<file path="src/rtl/random_move_picker_if.sv">
// Handshake and board-memory signals between a move requester and random_move_picker.
interface random_move_picker_if;
  logic [3:0] rnd;
  logic       req;
  logic [6:0] occ_addr;
  logic       occ_data;
  logic       busy;
  logic       valid;
  logic       fail;
  logic [3:0] row;
  logic [3:0] col;

  modport master (
    output rnd, req, occ_data,
    input  occ_addr, busy, valid, fail, row, col
  );

  modport slave (
    input  rnd, req, occ_data,
    output occ_addr, busy, valid, fail, row, col
  );
endinterface

</file>
<file path="src/rtl/random_move_picker.sv">
// Picks a random free board cell: rejection-samples row/col from an LFSR nibble,
// then probes board memory and retries occupied cells up to MAX_TRIES times.
module random_move_picker #(
  parameter int unsigned BOARD_SIZE = 9,
  parameter int unsigned MAX_TRIES  = 64
) (
  input logic                  CLK,
  input logic                  RST,
  random_move_picker_if.slave  mp
);

  typedef enum logic [2:0] {
    IDLE,
    GET_ROW,
    GET_COL,
    LOOKUP,
    CHECK
  } state_t;

  localparam logic [4:0] BS5 = 5'(BOARD_SIZE);
  localparam logic [6:0] BS7 = 7'(BOARD_SIZE);
  localparam logic [7:0] MT8 = 8'(MAX_TRIES);

  state_t     state;
  logic [3:0] row_r;
  logic [3:0] col_r;
  logic [7:0] tries;
  logic [7:0] tries_inc;
  logic       rnd_ok;

  assign tries_inc = tries + 8'd1;
  assign rnd_ok    = ({1'b0, mp.rnd} < BS5);

  always_ff @(posedge CLK) begin
    if (RST) begin
      state       <= IDLE;
      row_r       <= '0;
      col_r       <= '0;
      tries       <= '0;
      mp.row      <= '0;
      mp.col      <= '0;
      mp.occ_addr <= '0;
      mp.busy     <= 1'b0;
      mp.valid    <= 1'b0;
      mp.fail     <= 1'b0;
    end else begin
      mp.valid <= 1'b0;
      mp.fail  <= 1'b0;
      case (state)
        IDLE: begin
          if (mp.req) begin
            state   <= GET_ROW;
            tries   <= '0;
            mp.busy <= 1'b1;
          end
        end
        GET_ROW: begin
          if (rnd_ok) begin
            row_r <= mp.rnd;
            state <= GET_COL;
          end
        end
        GET_COL: begin
          // Address is formed here so it is already registered on LOOKUP entry.
          if (rnd_ok) begin
            col_r       <= mp.rnd;
            mp.occ_addr <= 7'(row_r) * BS7 + 7'(mp.rnd);
            state       <= LOOKUP;
          end
        end
        LOOKUP: begin
          state <= CHECK;
        end
        CHECK: begin
          mp.occ_addr <= '0;
          if (!mp.occ_data) begin
            mp.row   <= row_r;
            mp.col   <= col_r;
            mp.valid <= 1'b1;
            mp.busy  <= 1'b0;
            state    <= IDLE;
          end else begin
            tries <= tries_inc;
            if (tries_inc == MT8) begin
              mp.fail <= 1'b1;
              mp.busy <= 1'b0;
              state   <= IDLE;
            end else begin
              state <= GET_ROW;
            end
          end
        end
        default: begin
          state       <= IDLE;
          mp.busy     <= 1'b0;
          mp.occ_addr <= '0;
        end
      endcase
    end
  end

endmodule

</file>
<file path="src/flat_wrapper.sv">
// flat-port wrapper written by rule: the top's interface ports become plain ports
module random_move_picker_flat 
#(
  parameter int unsigned BOARD_SIZE = 9,
  parameter int unsigned MAX_TRIES  = 64
)
  (CLK, RST, mp_rnd, mp_req, mp_occ_data, mp_occ_addr, mp_busy, mp_valid, mp_fail, mp_row, mp_col);
  random_move_picker_if mp_i ();
  input logic CLK;
  input logic RST;
  input wire logic [$bits(mp_i.rnd)-1:0] mp_rnd;
  input wire logic [$bits(mp_i.req)-1:0] mp_req;
  input wire logic [$bits(mp_i.occ_data)-1:0] mp_occ_data;
  output wire logic [$bits(mp_i.occ_addr)-1:0] mp_occ_addr;
  output wire logic [$bits(mp_i.busy)-1:0] mp_busy;
  output wire logic [$bits(mp_i.valid)-1:0] mp_valid;
  output wire logic [$bits(mp_i.fail)-1:0] mp_fail;
  output wire logic [$bits(mp_i.row)-1:0] mp_row;
  output wire logic [$bits(mp_i.col)-1:0] mp_col;
  assign mp_i.rnd = mp_rnd;
  assign mp_i.req = mp_req;
  assign mp_i.occ_data = mp_occ_data;
  assign mp_occ_addr = mp_i.occ_addr;
  assign mp_busy = mp_i.busy;
  assign mp_valid = mp_i.valid;
  assign mp_fail = mp_i.fail;
  assign mp_row = mp_i.row;
  assign mp_col = mp_i.col;
  random_move_picker #(.BOARD_SIZE(BOARD_SIZE), .MAX_TRIES(MAX_TRIES)) u_core (.CLK(CLK), .RST(RST), .mp(mp_i));
endmodule
</file>
<file path="config.mk">
export PLATFORM = asap7
export DESIGN_NAME = random_move_picker_flat
export DESIGN_NICKNAME = d
export VERILOG_FILES = /design/src/rtl/random_move_picker_if.sv /design/src/rtl/random_move_picker.sv /design/src/flat_wrapper.sv
export SDC_FILE = /design/constraint.sdc
export NUM_CORES = 1
export LEC_CHECK = 0
export ABC_AREA = 1
export BUFFER_PORTS_ARGS = -buffer_cell BUFx2_ASAP7_75t_R
export CORE_MARGIN = 1.5
export CORE_UTILIZATION = 30
export CORNER = TC
export DETAILED_ROUTE_END_ITERATION = 10
export GPL_ROUTABILITY_DRIVEN = 0
export PLACE_DENSITY_LB_ADDON = 0.3
export SYNTH_ARGS = -nofsm -noshare
export SYNTH_HDL_FRONTEND = slang
export SYNTH_SLANG_ARGS = --single-unit
</file>
<file path="constraint.sdc">
# times in ps, capacitances in fF
create_clock -name CLK -period 360 [get_ports CLK]
set_input_delay 36 -clock CLK [delete_from_list [all_inputs] [get_ports CLK]]
set_output_delay 36 -clock CLK [all_outputs]
set_load 1 [all_outputs]
</file>
==> results of run 1 <==
[metal layers]
layer,up-vias,GRT usage [%]
M5,0,1.46
M3,63,7.36
M6,0,0
M4,17,1.35
M1,828,-
M7,-,0
M2,1041,8.85
[metrics by stage]
stage                     hold slack [ps]  std cells
after detailed placement             53.7        340
after CTS                            7.34        348
after floorplan                      46.7        247
after global routing                 4.53        348
final                                9.81        348
after global placement               53.8        340
[state kept, by name, summed over array words and instances (netlist names)]
| register | flops |
|---|---|
| u_core.tries | 8 |
| u_core.mp.row | 4 |
| u_core.mp.col | 4 |
| u_core.state | 3 |
| u_core.mp.occ_addr | 7 |
| u_core.mp.fail | 1 |
| u_core.mp.valid | 1 |
| u_core.col_r | 4 |
| u_core.mp.busy | 1 |
| u_core.row_r | 4 |
[power by group through the flow]
stage,sequential [W],combinational [W],clock [W]
3_5_place_dp,0.000162,0.000130,0
4_1_cts,0.000156,0.000130,0.0000797
6_report,0.000156,0.000129,0.0000769
5_1_grt,0.000156,0.000137,0.0000833
3_3_place_gp,0.000162,0.000130,0
2_1_floorplan,0.000159,0.000115,0
[cell usage in the layout (no fill, tap or decap), types with 2 or more instances in the layout]
cell type,netlist,layout
AO21x1,6,6
NAND2x2,5,5
NOR2x1,15,15
BUFx4f,0,2
OA211x2,2,2
OR3x1,2,2
OAI21x1,8,8
XOR2x2,4,4
BUFx2,4,30
AOI21x1,19,19
XNOR2x2,2,2
OA21x2,33,33
AND3x1,4,4
OR2x2,2,2
AO32x1,2,2
INVx1,44,44
INVx3,2,2
AND4x1,2,2
AOI22x1,2,2
BUFx3,2,3
DFFHQNx1,37,37
NOR3x1,2,2
FAx1,3,3
INVx2,8,8
NAND2x1,23,23
NAND3x1,4,4
NOR2x2,4,4
[cells by family (layout without fill, tap and decap cells)]
group                    count (synthesis)  after routing  share of synthesized area (%)
AO/OA/AOI/OAI                           72             72                           25.6
AND/OR/NAND/NOR                         68             68                           23.5
buffers and inverters                   61             90                           10.3
flip-flops                              37             37                           35.4
XOR/XNOR                                 6              6                           3.16
adder cells (fa/ha/maj)                  3              3                           2.01
[worst min-delay path by stage]
stage          depth (start not counted)      startpoint               to
2_1_floorplan                          1       mp_rnd[2]  u_core.row_r[2]
3_3_place_gp                           1  u_core.mp.busy   u_core.mp.busy
3_5_place_dp                           1  u_core.mp.busy   u_core.mp.busy
4_1_cts                                2       mp_rnd[2]  u_core.row_r[2]
5_1_grt                                2       mp_rnd[2]  u_core.row_r[2]
6_report                               2       mp_rnd[2]  u_core.row_r[2]
[final cells by class]
cell class,instances,area [µm²],area share [%]
Clock buffer,8,0.802,2.30
Sequential cell,37,10.8,31.0
Multi-Input combinational cell,149,16.5,47.4
Tap cell,72,2.10,6.03
Timing Repair Buffer,28,2.08,5.99
Inverter,54,2.54,7.28
==> Implementation_results.wiki, run 1 <==
{| class="wikitable"
! Metric !! Value
|-
| Max-slew violations || 0
|-
| Core area || 97.6 µm²
|-
| Count of max-cap constraint violations || 0
|-
| Worst reg2reg path startpoint || u_core.row_r[1]
|-
| Cell depth of the worst setup path || 10
|-
| Cell type contributing the most total cell area after synthesis || DFFHQNx1
|-
| Number of detailed-routing iterations run before antenna repair || 2
|-
| Timing startpoint of the critical path || u_core.row_r[1]
|-
| Cell-by-cell listing of the critical path || XNOR2x2, NAND3x1, FAx1, FAx1, INVx1, NAND2x1, NOR2x1, NOR3x1, OAI21x1, AOI21x1
|-
| Buffers and inverters on the worst path || 1
|-
| Number of vias per cell || 5.60
|-
| Post-route DRC violation count || 0
|-
| Net load switching power || 0.000128 W
|-
| Pre-CTS setup slack || 41.2 ps
|-
| Leakage dissipation || 30.4 nW
|-
| Unrepaired setup endpoints after global routing || no
|-
| Setup TNS || 0 ps
|-
| Net count reported at finish || 286
|-
| M2 layer wirelength in the final routing || 226 µm
|-
| Initial drt markers || 56
|-
| Number of warning messages in the yosys log || 1
|-
| Buffers from clock root to sink, at most || 2
|-
| Filler cell count in the final layout || 499
|-
| Count of state elements after synthesis || 37
|-
| Fraction of synthesis flops using an asynchronous set or reset pin || 0%
|-
| Setup fix buffers added after clock tree synthesis || 0
|-
| Worst setup margin || 37.1 ps
|-
| Clock root buffer || BUFx2
|-
| First-pass GRT wire length || 848 µm
|-
| Largest cells by area after synthesis || DFFHQNx1, OA21x2, AOI21x1
|-
| Fraction of layout cells with a size suffix above 1 || 37.3%
|-
| WL per Instance || 1.47 µm
|-
| Cells on worst reg2reg path || 10
|-
| Type of the worst min-delay path || in2reg
|-
| Dominant cell type by count on the critical path || FAx1
|-
| Clock skew || 5.46 ps
|-
| Placed cell areas || 34.0 µm²
|-
| Most used DFF post-synth || DFFHQNx1
|-
| CTS tree || done
|-
| M3 wire len || 235 µm
|-
| Reg2reg end || u_core.mp.occ_addr[6]
|-
| Longest individual stage delay on the worst path || 73 ps
|-
| Clock network fraction of total power || 21.2%
|-
| Critical Path RT || 399 ps
|-
| Crit. End Element || register
|-
| Antenna-violating nets left || 0
|-
| Instance count of the mapped netlist || 247
|-
| Number of hold buffers added after CTS || 0
|-
| Post-synthesis average cell area || 0.123 µm²
|-
| Path type of the worst setup path || reg2reg
|-
| Topmost layer with routed signal wires || M5
|-
| Half-perimeter wire length of the detailed placement result || 397 µm
|-
| Utilization after layout || 35.7%
|-
| Initial cell density of the core || 31.2%
|-
| Number of sinks handled by clock tree synthesis || 37
|-
| Final Hold Fails || 0
|-
| Number of gates resized after cts || 0
|-
| Pin slew with the least headroom to its limit || 176 ps
|-
| Endpoints failing setup || 0
|-
| Global-route usage over all layers || 3.89%
|-
| Most frequent cells after synthesis || INVx1, DFFHQNx1, OA21x2
|-
| Total wire length || 510 µm
|-
| Residual overflow from global routing || 0
|-
| Routed vias || 1949
|-
| TritonCTS buffer count || 5
|-
| Last element of the critical path || u_core.mp.occ_addr[6]
|-
| Fraction of the yosys area taken by sequential cells || 35.4%
|-
| Int Power || 0.000234 W
|-
| Clock latency of the later-clocked register in the worst-skew pair || 54 ps
|-
| Rel. slew slack || 45.1%
|-
| Synth top area share || 35.4%
|-
| M4 wire len || 28 µm
|-
| Status || finished clean
|-
| DIE WIDTH || 13.1 µm
|-
| Critical Path Fanout Max || 4
|-
| Combinational share of power || 35.8%
|-
| Clock transition time at the flip-flop clock pins of the worst setup and hold paths || 34 ps
|-
| Sequential cell fraction of total power || 43.0%
|-
| Arrival time of data at the critical path endpoint || 361 ps
|-
| Total Power Consumption || 0.000362 W
|-
| Post-route cell area || 34.8 µm²
|-
| Ratio of final minimum period to clock period || 89.7%
|-
| Peak supply drop || 0.00216 V
|-
| Largest delay contributor family on the critical path || simple AND/OR/NAND/NOR gates
|-
| Number of input and output port buffers inserted || 25
|-
| Number of primary I/O pins || 26
|-
| Number of core rows || 36
|-
| Via count of the first global-routing pass || 1871
|-
| Die H || 13.1 µm
|-
| CP Launch Type || register
|-
| R2r setup slk || 37 ps
|-
| Power per Cell Area || 10400 mW/mm²
|-
| Number of different library cells in the post-synthesis netlist || 32
|-
| Post-route minimum period || 323 ps
|-
| Critical path's slowest cell || DFFHQNx1
|-
| Post-Syn Area || 30.5 µm²
|-
| Sw Ratio || 35.4%
|-
| Level count of the clock H-tree || 2
|-
| Most frequent cell after synthesis || INVx1
|-
| # diodes || 0
|-
| Area Overhead vs Synth || 14.4%
|-
| Pin count of the biggest net entering global routing || 24
|-
| Highest achievable clock rate || 3.10 GHz
|-
| Synth Net Count || 258
|-
| Area enclosed by the die boundary || 171 µm²
|}
No activity file was read; power rests on OpenSTA's default activity.
==> inputs of run 2 (changes only) <==
--- a/config.mk
+++ b/config.mk
@@ -13,6 +13,7 @@
 export DETAILED_ROUTE_END_ITERATION = 10
 export GPL_ROUTABILITY_DRIVEN = 0
 export PLACE_DENSITY_LB_ADDON = 0.3
+export REMOVE_ABC_BUFFERS = 1
 export SYNTH_ARGS = -nofsm -noshare
 export SYNTH_HDL_FRONTEND = slang
 export SYNTH_SLANG_ARGS = --single-unit
==> Implementation_results.wiki, run 2 (synthesis gave the netlist of run 1 again) <==
{| class="wikitable"
! Metric !! Value
|-
| Count of max-cap constraint violations || 0 (unchanged)
|-
| Number of input and output port buffers inserted || 25 (unchanged)
|-
| CP Launch Type || register
|-
| M3 capacity usage during global routing || 6.87% (-0.49 points)
|-
| Pin slew with the least headroom to its limit || 92.7 ps (-82.9 ps)
|-
| Level count of the clock H-tree || 2 (unchanged)
|-
| WL per Instance || 1.49 µm (+1.5%)
|-
| Critical Path RT || 402 ps (+3 ps)
|-
| Number of detailed-routing iterations run before antenna repair || 4 (+2)
|-
| Setup fix buffers added after clock tree synthesis || 0 (unchanged)
|-
| Peak supply drop || 0.00221 V (+2.3%)
|-
| Core area || 97.6 µm² (unchanged)
|-
| Critical Path Fanout Max || 4 (unchanged)
|-
| Power per Cell Area || 10100 mW/mm² (-2.5%)
|-
| Count of placed standard cells including taps || 342 (+0.59%)
|-
| Post-route DRC violation count || 0 (unchanged)
|-
| CTS tree || done
|-
| Endpoints failing setup || 0 (unchanged)
|-
| Fraction of layout cells with a size suffix above 1 || 37.5% (+0.23 points)
|-
| Path type of the worst setup path || reg2reg
|-
| Initial cell density of the core || 31.2% (unchanged)
|-
| Clock latency of the later-clocked register in the worst-skew pair || 55 ps (about the same)
|-
| Rel. slew slack || 71.0% (+26 points)
|-
| Post-route minimum period || 322 ps (-1.13 ps)
|-
| M4 demand-to-capacity share in global routing || 1.99% (+0.64 points)
|-
| TritonCTS buffer count || 5 (unchanged)
|-
| Buffers from clock root to sink, at most || 2 (unchanged)
|-
| Setup TNS || 0 ps (unchanged)
|-
| Global-route usage over all layers || 4.04% (+0.15 points)
|-
| Highest-utilization routing layer at the global route stage || M2
|-
| Area Overhead vs Synth || 14.4% (about the same)
|-
| Most frequent cells in the layout || INVx1, DFFHQNx1, OA21x2
|-
| Final Hold Fails || 0 (unchanged)
|-
| Clock root buffer || BUFx2
|-
| Clock transition time at the flip-flop clock pins of the worst setup and hold paths || 34 ps (about the same)
|-
| Number of sinks handled by clock tree synthesis || 37 (unchanged)
|-
| Unrepaired setup endpoints after global routing || no
|-
| Net count reported at finish || 288 (+0.70%)
|-
| Top Registers || u_core.tries (8), u_core.mp.occ_addr (7)
|-
| Pin count of the biggest net entering global routing || 17 (-29%)
|-
| Number of vias per cell || 5.57 (-0.54%)
|-
| Max-slew violations || 0 (unchanged)
|-
| Status || finished clean
|-
| Clock skew || 5.49 ps (+0.0317 ps)
|-
| Routed vias || 1944 (-0.26%)
|-
| Largest register FFs || 8 (unchanged)
|-
| Arrival time of data at the critical path endpoint || 364 ps (+2 ps)
|-
| Ratio of final minimum period to clock period || 89.4% (-0.31 points)
|-
| Initial drt markers || 40 (-29%)
|-
| First-pass GRT wire length || 879 µm (+3.7%)
|-
| Antenna-violating nets left || 0 (unchanged)
|-
| Number of hold buffers added after CTS || 0 (unchanged)
|-
| Number of primary I/O pins || 26 (unchanged)
|-
| Crit. End Element || register
|-
| # diodes || 0 (unchanged)
|-
| Number of core rows || 36 (unchanged)
|-
| Tightest hold margin || 9.08 ps (-0.735 ps)
|-
| Half-perimeter wire length of the detailed placement result || 406 µm (+2.4%)
|-
| Die H || 13.1 µm (unchanged)
|-
| Total Power Consumption || 0.000353 W (-2.5%)
|-
| Highest achievable clock rate || 3.11 GHz (+0.35%)
|-
| Residual overflow from global routing || 0 (unchanged)
|-
| M2 Use GR || 9.99% (+1.1 points)
|-
| DIE WIDTH || 13.1 µm (unchanged)
|-
| Commonest non-fill, non-tap cell in the layout || INVx1
|-
| Total wire length || 519 µm (+1.8%)
|-
| Via count of the first global-routing pass || 1870 (-0.053%)
|-
| Final std cells w/o fill || 349 (+0.29%)
|-
| Area enclosed by the die boundary || 171 µm² (unchanged)
|-
| Number of gates resized after cts || 0 (unchanged)
|-
| Type of the worst min-delay path || in2reg
|-
| Largest register by flop count || u_core.tries
|-
| Leakage dissipation || 30.4 nW (about the same)
|-
| Filler cell count in the final layout || 489 (-2.0%)
|}
run 2: final cells by class:
| class | count | area (µm²) | share of cell area (%) |
|---|---|---|---|
| Clock buffer | 6 | 0.569 | 1.63 |
| Inverter | 54 | 2.54 | 7.28 |
| Tap cell | 72 | 2.10 | 6.03 |
| Timing Repair Buffer | 30 | 2.26 | 6.49 |
| Sequential cell | 37 | 10.8 | 31.0 |
| Clock inverter | 1 | 0.0729 | 0.209 |
| Multi-Input combinational cell | 149 | 16.5 | 47.4 |
run 2: power by group:
group          leakage [nW]  switching [W]  internal [W]
clock network         0.725      0.0000410     0.0000270
registers              8.16      0.0000125      0.000143
logic                  21.5      0.0000742     0.0000550
total                  30.4       0.000128      0.000225
run 2: worst paths after layout:
path,from,endpoint,slack [ps],depth (start not counted)
max reg2reg,u_core.row_r[1],u_core.mp.occ_addr[6],38,10
max,u_core.row_r[1],u_core.mp.occ_addr[6],38,10
min,mp_rnd[2],u_core.row_r[2],9,2
min reg2reg,u_core.mp.busy,u_core.mp.busy,51,1
run 2: critical path, stage by stage (launching register included):
cell	delay [ps]
DFFHQNx1	73
XNOR2x2	45
NAND3x1	20
FAx1	29
FAx1	28
INVx1	18
NAND2x1	29
NOR2x1	23
NOR3x1	19
OAI21x1	12
AOI21x1	14
run 2: layer usage:
layer,routed length [µm],vias to the layer above
M6,0,0
M1,-,831
M7,0,-
M2,243,1027
M3,222,71
M4,42,15
M5,11,0
run 2: through the flow:
stage               setup WS, ps  utilization [%]  instance area [µm²]
finish                      38.3             35.7                 34.8
global route                24.0             35.7                 34.8
CTS                         36.3             35.7                 34.8
detailed placement          40.2             35.0                 34.2
global placement            44.3             35.0                 34.2
floorplan                   43.1                -                 29.8
==> inputs of run 3 (changes only) <==
==> constraint.sdc (replaced) <==
# times in ps, capacitances in fF
create_clock -name CLK -period 350 [get_ports CLK]
set_input_delay 35 -clock CLK [delete_from_list [all_inputs] [get_ports CLK]]
set_output_delay 35 -clock CLK [all_outputs]
set_load 1 [all_outputs]
==> Implementation_results.wiki, run 3 (synthesis gave the netlist of run 1 again) <==
{| class="wikitable"
! Metric !! Value
|-
| Status || finished clean
|-
| Clock transition time at the flip-flop clock pins of the worst setup and hold paths || 36 ps (about the same)
|-
| Number of hold buffers added after CTS || 0 (unchanged)
|-
| Highest achievable clock rate || 3.11 GHz (about the same)
|-
| Area Overhead vs Synth || 14.4% (unchanged)
|-
| Filler cell count in the final layout || 506 (+3.5%)
|-
| Crit. End Element || register
|-
| Peak supply drop || 0.00202 V (-8.8%)
|-
| Arrival time of data at the critical path endpoint || 363 ps (about the same)
|-
| Setup fix buffers added after clock tree synthesis || 0 (unchanged)
|-
| Power per Cell Area || 10500 mW/mm² (+3.3%)
|-
| Number of input and output port buffers inserted || 25 (unchanged)
|-
| Path type of the worst setup path || reg2reg
|-
| Most frequent cells in the layout || INVx1, DFFHQNx1, OA21x2
|-
| Net count reported at finish || 288 (unchanged)
|-
| Rel. slew slack || 71.1% (about the same)
|-
| Setup TNS || 0 ps (unchanged)
|-
| Total wire length || 532 µm (+2.5%)
|-
| Level count of the clock H-tree || 2 (unchanged)
|-
| Unrepaired setup endpoints after global routing || no
|-
| Core area || 97.6 µm² (unchanged)
|-
| Type of the worst min-delay path || in2reg
|-
| Number of primary I/O pins || 26 (unchanged)
|-
| Combined area of the multi-input logic cells || 16.5 µm² (unchanged)
|-
| Total Power Consumption || 0.000364 W (+3.3%)
|-
| Commonest non-fill, non-tap cell in the layout || INVx1
|-
| WL per Instance || 1.52 µm (+2.5%)
|-
| Antenna-violating nets left || 0 (unchanged)
|-
| Post-route minimum period || 321 ps (-0.244 ps)
|-
| Buffers from clock root to sink, at most || 2 (unchanged)
|-
| Count of max-cap constraint violations || 0 (unchanged)
|-
| Top Registers || u_core.tries (8), u_core.mp.occ_addr (7)
|-
| TritonCTS buffer count || 5 (unchanged)
|-
| Residual overflow from global routing || 0 (unchanged)
|-
| # diodes || 0 (unchanged)
|-
| Critical Path Fanout Max || 4 (unchanged)
|-
| Initial cell density of the core || 31.2% (unchanged)
|-
| Endpoints failing setup || 0 (unchanged)
|-
| Post-route DRC violation count || 0 (unchanged)
|-
| First-pass GRT wire length || 877 µm (-0.23%)
|-
| Pin count of the biggest net entering global routing || 17 (unchanged)
|-
| Fraction of layout cells with a size suffix above 1 || 37.5% (unchanged)
|-
| Clock root buffer || BUFx2
|-
| Utilization after layout || 35.7% (unchanged)
|-
| Clock latency of the later-clocked register in the worst-skew pair || 54 ps (about the same)
|-
| Global-route usage over all layers || 4.05% (+0.016 points)
|-
| Initial drt markers || 42 (+5.0%)
|-
| Tightest hold margin || 7.34 ps (-1.74 ps)
|-
| Number of vias per cell || 5.58 (+0.26%)
|-
| DIE WIDTH || 13.1 µm (unchanged)
|-
| Final std cells w/o fill || 349 (unchanged)
|-
| Area enclosed by the die boundary || 171 µm² (unchanged)
|-
| Routed vias || 1949 (+0.26%)
|-
| Half-perimeter wire length of the detailed placement result || 416 µm (+2.4%)
|-
| CTS tree || done
|-
| Ratio of final minimum period to clock period || 91.9% (+2.5 points)
|-
| Final Hold Fails || 0 (unchanged)
|-
| Count of placed standard cells including taps || 342 (unchanged)
|-
| CP Launch Type || register
|-
| Footprint of the flip-flops and latches || 10.8 µm² (unchanged)
|-
| Pin slew with the least headroom to its limit || 92.6 ps (-0.148 ps)
|-
| Critical Path RT || 392 ps (-10 ps)
|-
| Largest register by flop count || u_core.tries
|-
| Number of gates resized after cts || 0 (unchanged)
|-
| Number of sinks handled by clock tree synthesis || 37 (unchanged)
|-
| Number of detailed-routing iterations run before antenna repair || 3 (-1)
|-
| Die H || 13.1 µm (unchanged)
|-
| Max-slew violations || 0 (unchanged)
|-
| Number of core rows || 36 (unchanged)
|-
| Via count of the first global-routing pass || 1874 (+0.21%)
|-
| Leakage dissipation || 30.5 nW (+0.24%)
|-
| Clock skew || 5.01 ps (-0.487 ps)
|-
| Largest register FFs || 8 (unchanged)
|}
-- run 3: cell counts in the layout (fill, tap and decap cells not counted) --
No cell type changed its count.
-- run 3: per-layer routing --
metal	global-route usage, %	wire, µm
M7	0	0
M6	0	0
M5	0.975	9
M4	2.04	44
M3	7.23	231
M2	9.63	246
-- run 3: metrics by stage --
step | instance area (µm²) | setup WS, ps
after floorplan | 29.8 | 33.1
after detailed placement | 34.2 | 31.4
final | 34.8 | 28.5
after global routing | 34.8 | 16.5
after CTS | 34.8 | 28.6
after global placement | 34.2 | 34.7
-- run 3: path summary, 6_finish.rpt --
kind / startpoint / endpoint / slack (ps) / cells after the start
worst max-delay path: u_core.row_r[1] / u_core.mp.occ_addr[6] / 29 / 10
worst min-delay path: mp_rnd[2] / u_core.row_r[2] / 7 / 2
worst max register to register: u_core.row_r[1] / u_core.mp.occ_addr[6] / 29 / 10
worst min register to register: u_core.mp.busy / u_core.mp.busy / 53 / 1
-- run 3: cell type report --
type                    instances  area share [%]
flip-flops and latches         37            31.0
clock inverters                 1           0.209
well taps                      72            6.03
multi-input cells             149            47.4
inverters                      54            7.28
repair buffers                 30            6.49
clock buffers                   6            1.63
-- run 3: power breakdown --
group           total, W  internal [W]  switching (W)
clock          0.0000704     0.0000278      0.0000427
sequential      0.000159      0.000147      0.0000120
combinational   0.000135     0.0000572      0.0000775
total           0.000364      0.000232       0.000132
-- run 3: worst max-delay path, cell delays in order (launching register included) --
cell and delay (ps):
DFFHQNx1 74, XNOR2x2 45, NAND3x1 20, FAx1 29, FAx1 27, INVx1 18
NAND2x1 30, NOR2x1 23, NOR3x1 18, OAI21x1 12, AOI21x1 14
